<file path="src/rtl/sync_fifo_prog.sv">
// Single-clock FIFO with standard or first-word-fall-through read,
// programmable almost-full/almost-empty, occupancy, flush and sticky errors.
module sync_fifo_prog #(
    parameter int WIDTH = 8,
    parameter int DEPTH = 16,
    parameter bit FWFT  = 1'b0,
    parameter int CW    = $clog2(DEPTH + 1)
) (
    input  logic             I_CLK,
    input  logic             I_RESETN,
    input  logic             I_WE,
    input  logic [WIDTH-1:0] I_DIN,
    input  logic             I_RE,
    input  logic             I_FLUSH,
    input  logic             I_CLR_ERR,
    input  logic [CW-1:0]    I_AFULL_TH,
    input  logic [CW-1:0]    I_AEMPTY_TH,
    output logic [WIDTH-1:0] O_DOUT,
    output logic             O_VALID,
    output logic [CW-1:0]    O_COUNT,
    output logic             O_FULL,
    output logic             O_EMPTY,
    output logic             O_AFULL,
    output logic             O_AEMPTY,
    output logic             O_OVERFLOW,
    output logic             O_UNDERFLOW
);

    localparam int PW = $clog2(DEPTH);
    localparam logic [PW-1:0] LAST  = PW'(DEPTH - 1);
    localparam logic [CW-1:0] DEP_C = CW'(DEPTH);

    logic [WIDTH-1:0] mem [DEPTH];
    logic [PW-1:0]    wr_ptr;
    logic [PW-1:0]    rd_ptr;
    logic [CW-1:0]    count;
    logic [WIDTH-1:0] dout_q;
    logic             valid_q;
    logic             ovf_q;
    logic             udf_q;

    logic [CW-1:0]    mem_cnt;
    logic             full;
    logic             empty;
    logic             rd_ok;
    logic             wr_ok;
    logic             pop_mem;

    function automatic logic [PW-1:0] nxt(input logic [PW-1:0] p);
        return (p == LAST) ? '0 : p + 1'b1;
    endfunction

    // Accept decisions; in FWFT the presented word is counted but no longer in the array
    always_comb begin
        full    = (count == DEP_C);
        empty   = FWFT ? !valid_q : (count == '0);
        rd_ok   = I_RE && !empty;
        wr_ok   = I_WE && (!full || rd_ok);
        mem_cnt = FWFT ? (count - CW'(valid_q)) : count;
        if (FWFT) begin
            pop_mem = (!valid_q || rd_ok) && (mem_cnt != '0);
        end else begin
            pop_mem = rd_ok;
        end
    end

    // Storage array, deliberately without reset
    always_ff @(posedge I_CLK) begin
        if (wr_ok && !I_FLUSH) begin
            mem[wr_ptr] <= I_DIN;
        end
    end

    // Sticky error flags; a new error wins over a same-cycle clear
    always_ff @(posedge I_CLK or negedge I_RESETN) begin
        if (!I_RESETN) begin
            ovf_q <= 1'b0;
            udf_q <= 1'b0;
        end else begin
            if (I_WE && !wr_ok && !I_FLUSH) begin
                ovf_q <= 1'b1;
            end else if (I_CLR_ERR) begin
                ovf_q <= 1'b0;
            end
            if (I_RE && !rd_ok && !I_FLUSH) begin
                udf_q <= 1'b1;
            end else if (I_CLR_ERR) begin
                udf_q <= 1'b0;
            end
        end
    end

    // Pointers, occupancy and read-data register; flush overrides traffic
    always_ff @(posedge I_CLK or negedge I_RESETN) begin
        if (!I_RESETN) begin
            wr_ptr  <= '0;
            rd_ptr  <= '0;
            count   <= '0;
            dout_q  <= '0;
            valid_q <= 1'b0;
        end else if (I_FLUSH) begin
            wr_ptr  <= '0;
            rd_ptr  <= '0;
            count   <= '0;
            valid_q <= 1'b0;
        end else begin
            if (wr_ok) begin
                wr_ptr <= nxt(wr_ptr);
            end
            if (pop_mem) begin
                rd_ptr <= nxt(rd_ptr);
            end
            if (wr_ok && !rd_ok) begin
                count <= count + 1'b1;
            end else if (rd_ok && !wr_ok) begin
                count <= count - 1'b1;
            end
            if (FWFT) begin
                if (pop_mem) begin
                    dout_q  <= mem[rd_ptr];
                    valid_q <= 1'b1;
                end else if (rd_ok) begin
                    valid_q <= 1'b0;
                end
            end else begin
                valid_q <= rd_ok;
                if (rd_ok) begin
                    dout_q <= mem[rd_ptr];
                end
            end
        end
    end

    assign O_DOUT      = dout_q;
    assign O_VALID     = valid_q;
    assign O_COUNT     = count;
    assign O_FULL      = full;
    assign O_EMPTY     = empty;
    assign O_AFULL     = (count >= I_AFULL_TH);
    assign O_AEMPTY    = (count <= I_AEMPTY_TH);
    assign O_OVERFLOW  = ovf_q;
    assign O_UNDERFLOW = udf_q;

endmodule

</file>
<file path="config.mk">
export PLATFORM = asap7
export DESIGN_NAME = sync_fifo_prog
export DESIGN_NICKNAME = d
export VERILOG_FILES = /design/src/rtl/sync_fifo_prog.sv
export SDC_FILE = /design/constraint.sdc
export NUM_CORES = 1
export LEC_CHECK = 0
export ABC_CLOCK_PERIOD_IN_PS = 1740
export BUFFER_PORTS_ARGS = -buffer_cell BUFx4_ASAP7_75t_R
export CAP_MARGIN = 20
export CORE_ASPECT_RATIO = 1.2
export CORE_MARGIN = 2
export CORE_UTILIZATION = 45
export CORNER = WC
export CTS_BUF_LIST = BUFx8_ASAP7_75t_R
export CTS_CLUSTER_SIZE = 30
export DETAILED_ROUTE_END_ITERATION = 8
export PLACE_DENSITY = 0.67
export SLEW_MARGIN = 20
export SYNTH_ARGS = -nofsm -noshare
export SYNTH_HDL_FRONTEND = slang
export SYNTH_SLANG_ARGS = --single-unit
</file>
<file path="constraint.sdc">
# times in ps, capacitances in fF
create_clock -name I_CLK -period 1740 [get_ports I_CLK]
set_input_delay 174 -clock I_CLK [delete_from_list [all_inputs] [get_ports I_CLK]]
set_output_delay 174 -clock I_CLK [all_outputs]
set_load 0.5 [all_outputs]
</file>
==> results of run 1 <==
==> stage by stage <==
step           total power, mW  cell area [um2]
2_1_floorplan           0.1913            106.4
3_3_place_gp            0.2039            109.0
3_5_place_dp            0.2048            109.0
4_1_cts                 0.2659            113.8
5_1_grt                 0.2761            114.5
6_report                0.2671            114.5
==> cells by family (layout without fill, tap and decap cells) <==
| logic type | Yosys count | count (layout) | synth area share |
|---|---|---|---|
| compound gates | 264 | 264 | 0.2512 |
| xor+xnor | 5 | 5 | 0.007611 |
| buf+inv | 93 | 115 | 0.06615 |
| other cells | 1 | 24 | 0.0004152 |
| simple gates | 257 | 257 | 0.2227 |
| fa+ha+maj | 8 | 8 | 0.01135 |
| flops | 152 | 152 | 0.4406 |
==> cell type report <==
| type | instances | share of cell area |
|---|---|---|
| clock inverter | 14 | 0.01426 |
| multi-input combinational | 534 | 0.4533 |
| sequential | 152 | 0.4053 |
| clock buffer | 18 | 0.02750 |
| tie | 24 | 0.009166 |
| inverter | 35 | 0.01388 |
| tap | 122 | 0.03106 |
| timing repair buffer | 48 | 0.04545 |
==> layout by cell type, fill, tap and decap left out, drive strengths merged, types with 9 or more instances in the layout <==
cell	synthesis	layout
TIEHI	1	24
BUF	58	66
NOR2	130	130
OA211	10	10
AND4	10	10
AO221	16	16
INV	35	47
OR2	14	14
AND2	74	74
AO22	9	9
AO21	191	191
NAND2	10	10
DFFHQN	128	128
OAI21	18	18
DFFASRHQN	24	24
==> sequential cells by signal, summed over array words and instances, names as in the netlist <==
signal	cells
O_COUNT	5
O_UNDERFLOW	1
mem	128
wr_ptr	4
O_VALID	1
rd_ptr	4
O_DOUT	8
O_OVERFLOW	1
==> worst max-delay path by stage <==
stage               cells after the start    endpoint
floorplan                              10  O_COUNT[3]
global placement                       11  O_COUNT[3]
detailed placement                     11  O_COUNT[3]
CTS                                    10  O_COUNT[3]
global route                           10  O_COUNT[3]
finish                                 10  O_COUNT[3]
==> where the power goes <==
group | leakage (nW) | internal [mW] | switching, mW
registers | 470 | 0.103 | 0.0117
clock network | 78.7 | 0.0306 | 0.0319
logic | 850 | 0.0487 | 0.0393
total | 1400 | 0.183 | 0.0829
==> routing by layer <==
| layer | wire, um | share of wire | track usage |
|---|---|---|---|
| M4 | 204 | 0.097 | 0.02385 |
| M3 | 1037 | 0.49 | 0.1371 |
| M2 | 820 | 0.39 | 0.1592 |
| M5 | 41 | 0.019 | 0.01594 |
| M7 | 0 | 0 | 0 |
| M6 | 0 | 0 | 0 |
==> worst max-delay path, stage by stage (launching register included) <==
cell,delay (ps)
DFFASRHQNx1,142
AND4x1,88
NAND2x1,68
AND3x2,66
FAx1,57
FAx1,68
INVx1,37
OR4x1,61
AND3x1,28
XNOR2x2,42
AND2x2,29
==> run metrics, run 1 <==
status=finished, final reports clean; clk buf depth=2; ys flop type=DFFHQNx1; DRT iter0 DRCs=around 170; Tcrit/Tclk final=0.4138; post-route setup TNS=0 ps; CP arrival=781 ps; clock net sink count=152; Worst Hold Depth=1; most frequent cells after synthesis=AO21x1, NOR2x1, DFFHQNx1; core box area=228.6 um2; f_max=between 1000 and 1500 MHz; Total Nets Final=approximately 840; WHS Endpoint=mem[12][0]; Top Ports=44; Fin Clk Skew=between 7 and 8 ps; final slew viol count=0; post-layout util=0.5011; post-cts resize count=0; CTS Root Cell=BUFx8; dpl cells=911; multi-input logic area=a little over 50 um2; Max Cap Viol=0; min Tclk post-route=between 700 and 800 ps; WL per Instance=~2.2 um; unrepaired setup endpoints after global routing=no; first-pass GRT wire length=3.331 mm; R2R Path Start=O_COUNT[1]; vias in the first global route=between 6,000 and 7,000; Max IR drop VDD=0.7922 mV; GRT Resource Usage Total=0.06902; largest net degree at the start of global routing=67; DR DRC count=0; Die Height=roughly 21 um; Slew HR=0.2676; type of the worst min-delay path=register to register; worst setup margin=1020 ps; Die X=around 18 um; critical path fanouts, max=11; leading area contributor after synthesis=DFFHQNx1; CP Launch Point=O_COUNT[1]; critical path launch point type=register; worst-margin pin slew=between 200 and 250 ps; Die ar.=about 370 um2; vias per cell=between 7 and 8; CTS tree=done; Async SR Flop Fraction=0.1579; synthesis-stage register bit count=between 150 and 200; Worst setup EP type=register; Worst-path clk slew=roughly 26 ps; pre-CTS setup slack=~1000 ps; worst reg-to-reg path cell count=10; Worst Path Class, Setup=register to register; register area=about 46 um2; sequential fraction of the synthesis area=0.4406; DR pass1 iterations=4; final wirelength=roughly 2.1 mm; Syn Inst Count=between 700 and 800; Synth area leaders=DFFHQNx1, AO21x1, NOR2x1; FF-to-FF End=O_COUNT[3]; Final Hold Violating Endpoints=0; number of setup buffers added after CTS=0; layout overhead on the synthesized area=8.705%; LEAKAGE=about 1400 nW; # diodes=0; share of post-route cells with drive strength above 1=0.2642; Synth cell types=41; final setup fails=0; hold path start=mem[12][0]; hold_buf cts=0; Skew-Pair Late Insertion Delay=slightly above 90 ps; RD Place Congestion=approximately 0.54; reg-to-reg slack, setup=approximately 1000 ps; # rows=61; power per cell area=2332 nW/um2; routed vias=between 6,000 and 7,000; most common cell in the netlist=AO21x1; filler cell count=between 1,000 and 1,500; post-synth top area share=0.3543; syn avg cell area=roughly 0.14 um2; Layout Cells excl Fill=947; Initial Util=0.4609; WHS=74.93 ps; synthesized area=~110 um2; DPL Wire Length=around 1.4 mm; Port Buf Inserts=43; H-tree depth=4; Synthesis Warnings=1; total global routing overflow=0; post-route antenna net violation count=0; CTS buffer count=17; Crit path required time=roughly 1800 ps
Power figures use the tool's default switching activity.
==> run 2: changes to the inputs <==
--- a/config.mk
+++ b/config.mk
@@ -5,7 +5,7 @@
 export SDC_FILE = /design/constraint.sdc
 export NUM_CORES = 1
 export LEC_CHECK = 0
-export ABC_CLOCK_PERIOD_IN_PS = 1740
+export ABC_CLOCK_PERIOD_IN_PS = 640
 export BUFFER_PORTS_ARGS = -buffer_cell BUFx4_ASAP7_75t_R
 export CAP_MARGIN = 20
 export CORE_ASPECT_RATIO = 1.2
@@ -15,7 +15,7 @@
 export CTS_BUF_LIST = BUFx8_ASAP7_75t_R
 export CTS_CLUSTER_SIZE = 30
 export DETAILED_ROUTE_END_ITERATION = 8
-export PLACE_DENSITY = 0.67
+export PLACE_DENSITY = 0.69
 export SLEW_MARGIN = 20
 export SYNTH_ARGS = -nofsm -noshare
 export SYNTH_HDL_FRONTEND = slang
==> constraint.sdc (replaced) <==
# times in ps, capacitances in fF
create_clock -name I_CLK -period 640 [get_ports I_CLK]
set_input_delay 64 -clock I_CLK [delete_from_list [all_inputs] [get_ports I_CLK]]
set_output_delay 64 -clock I_CLK [all_outputs]
set_load 0.5 [all_outputs]
==> run 2 against run 1 <==
- register-to-register slack worse by 1000 ps
- total power grew to 2.7 times the previous value
- utilization about the same
- final area about the same
- non-clock buffer count increased by 12
- clock power grew to 2.6 times the previous value
- critical path type unchanged
- largest power group unchanged
==> run metrics, run 2 (synthesis gave the netlist of run 1 again) <==
status=finished, final reports clean; # diodes=0 (unchanged); Top reg by flops=mem; CTS tree=done; Crit path required time=701 ps (-1100 ps); max reg flops=128 (unchanged); Initial Util=0.4609 (unchanged); post-route setup TNS=0 ps (unchanged); share of post-route cells with drive strength above 1=0.2736 (+0.009354); final setup fails=0 (unchanged); Critical Path Max Stage Delay=119 ps (-23 ps); Psw=0.2218 mW (+170%); Slew HR=0.2732 (+0.005635); DR DRC count=0 (unchanged); Sw Ratio=0.3085 (-0.001859); GRT Resource Usage Total=0.06704 (-0.001979); critical path's top delay family=simple AND/OR/NAND/NOR gates; Total Nets Final=850 (+1.4%); Worst-path clk slew=24 ps (-2 ps); final wirelength=2.051 mm (-2.5%); DRT iter0 DRCs=201 (+19%); Tcrit/Tclk final=0.9628 (+0.5490); part of the power in registers=0.432 (about the same); H-tree depth=4 (unchanged); Max Cap Viol=0 (unchanged); post-layout util=0.5007 (about the same); number of setup buffers added after CTS=0 (unchanged); layout overhead on the synthesized area=8.621% (about the same); Die X=17.97 um (unchanged); Worst setup EP type=register; Comb pwr share=0.339 (+0.006); power per cell area=6283 nW/um2 (+170%); Worst Path Class, Setup=register to register; clock network fraction of total power=0.229 (-0.005); WL per Instance=2.139 um (-3.7%); path length in cells of the critical path=10 (unchanged); post-route antenna net violation count=0 (unchanged); CTS buffer count=17 (unchanged); Most Frequent Cell on Critical Path=FAx1; clock net sink count=152 (unchanged); f_max=1623 MHz (+17%); pre-CTS setup slack=31.34 ps (-986.3 ps); slowest stage cell, crit path=DFFASRHQNx1; vias per cell=7.046 (-2.7%); post-route cell area=114.4 um2 (about the same); routed vias=6,757 (-1.5%); critical path launch point type=register; Max IR drop VDD=2.084 mV (+160%); min Tclk post-route=616.2 ps (-103.9 ps); worst reg-to-reg path cell count=10 (unchanged); crit path buf inv count=1 (unchanged); core box area=228.6 um2 (unchanged); unrepaired setup endpoints after global routing=no; DR pass1 iterations=3 (-1); RD Place Congestion=0.5486 (+0.88%); critical path fanouts, max=7 (-4); worst setup margin=23.82 ps (-996.1 ps); CTS Root Cell=BUFx8; CP arrival=678 ps (-104 ps); total global routing overflow=0 (unchanged); vias in the first global route=6,123 (-2.7%); LEAKAGE=1393 nW (-0.44%); largest net degree at the start of global routing=66 (-1.5%); Power Internal=0.4958 mW (+170%); most frequent cells in the layout=AO21x1, NOR2x1, DFFHQNx1; clk buf depth=2 (unchanged); most common cell after layout, fill and taps aside=AO21x1; post-cts resize count=0 (unchanged); # rows=61 (unchanged); final slew viol count=0 (unchanged); Fin Clk Skew=6.733 ps (-0.3279 ps); Die Height=20.76 um (unchanged); power consumption=0.7190 mW (+170%); type of the worst min-delay path=input port to async pin; crit-path cells=AND5x2, OR2x2, AND3x2, FAx1, FAx1, INVx1, OR4x1, AND3x1, XNOR2x2, AND2x2; Skew-Pair Late Insertion Delay=93 ps (about the same); Die ar.=373.0 um2 (unchanged); Final Hold Violating Endpoints=0 (unchanged); placed cell area=110.2 um2 (+1.0%); worst-margin pin slew=232.6 ps (-1.803 ps); Port Buf Inserts=43 (unchanged); Top Ports=44 (unchanged); DPL Wire Length=1.360 mm (-2.3%); first-pass GRT wire length=3.229 mm (-3.1%)
run 2: worst register-to-register path: cells and delay by family, from the launching register on:
family	cells	stage delay, ps
xor gates and xnor gates	1	42
adders and majority gates	2	93
buffers and inverters	1	34
DFF	1	119
and+or+nand+nor	6	299
run 2: power by group through the flow:
stage               clock (mW)  combinational [mW]  sequential [mW]
CTS                      0.165               0.245            0.311
detailed placement           0               0.244            0.318
global route             0.173               0.257            0.314
floorplan                    0               0.203            0.314
finish                   0.164               0.244            0.311
global placement             0               0.243            0.318
run 2: worst paths after layout:
path	startpoint	end	slack [ps]
min in group I_CLK	I_CLR_ERR	O_UNDERFLOW	16
max in group asynchronous	I_RESETN	O_VALID	591
worst max-delay path	O_COUNT[0]	O_COUNT[3]	24
worst min register to register	mem[12][3]	mem[12][3]	75
worst min-delay path	I_RESETN	rd_ptr[3]	11
worst max register to register	O_COUNT[0]	O_COUNT[3]	24
run 2: repair_timing:
item	in CTS	in global routing
hold buffers	1	0
endpoints found under the hold margin	24	0
setup endpoints to repair	0	0
run 2: metal layers:
layer  GRT usage  part of all wire  wire (um)
M2        0.1538              0.41        836
M3        0.1320              0.48        993
M4       0.02605             0.091        187
M5       0.01519             0.017         34
M6             0                 0          0
M7             0                 0          0
run 2: final cells by class:
type	instances	area (um2)
flip-flops and latches	152	46.42
clock buffers	18	3.149
well taps	122	3.558
clock inverters	14	1.035
repair buffers	60	5.715
multi-input cells	534	51.92
tie cells	24	1.050
inverters	35	1.589
fillers	1235	114.1
run 2: metrics by stage:
stage          instances  hold WS [ps]
2_1_floorplan        803         35.75
3_3_place_gp         926         75.03
3_5_place_dp         926         76.12
4_1_cts              959         12.35
5_1_grt              959         9.071
6_report             959         11.09
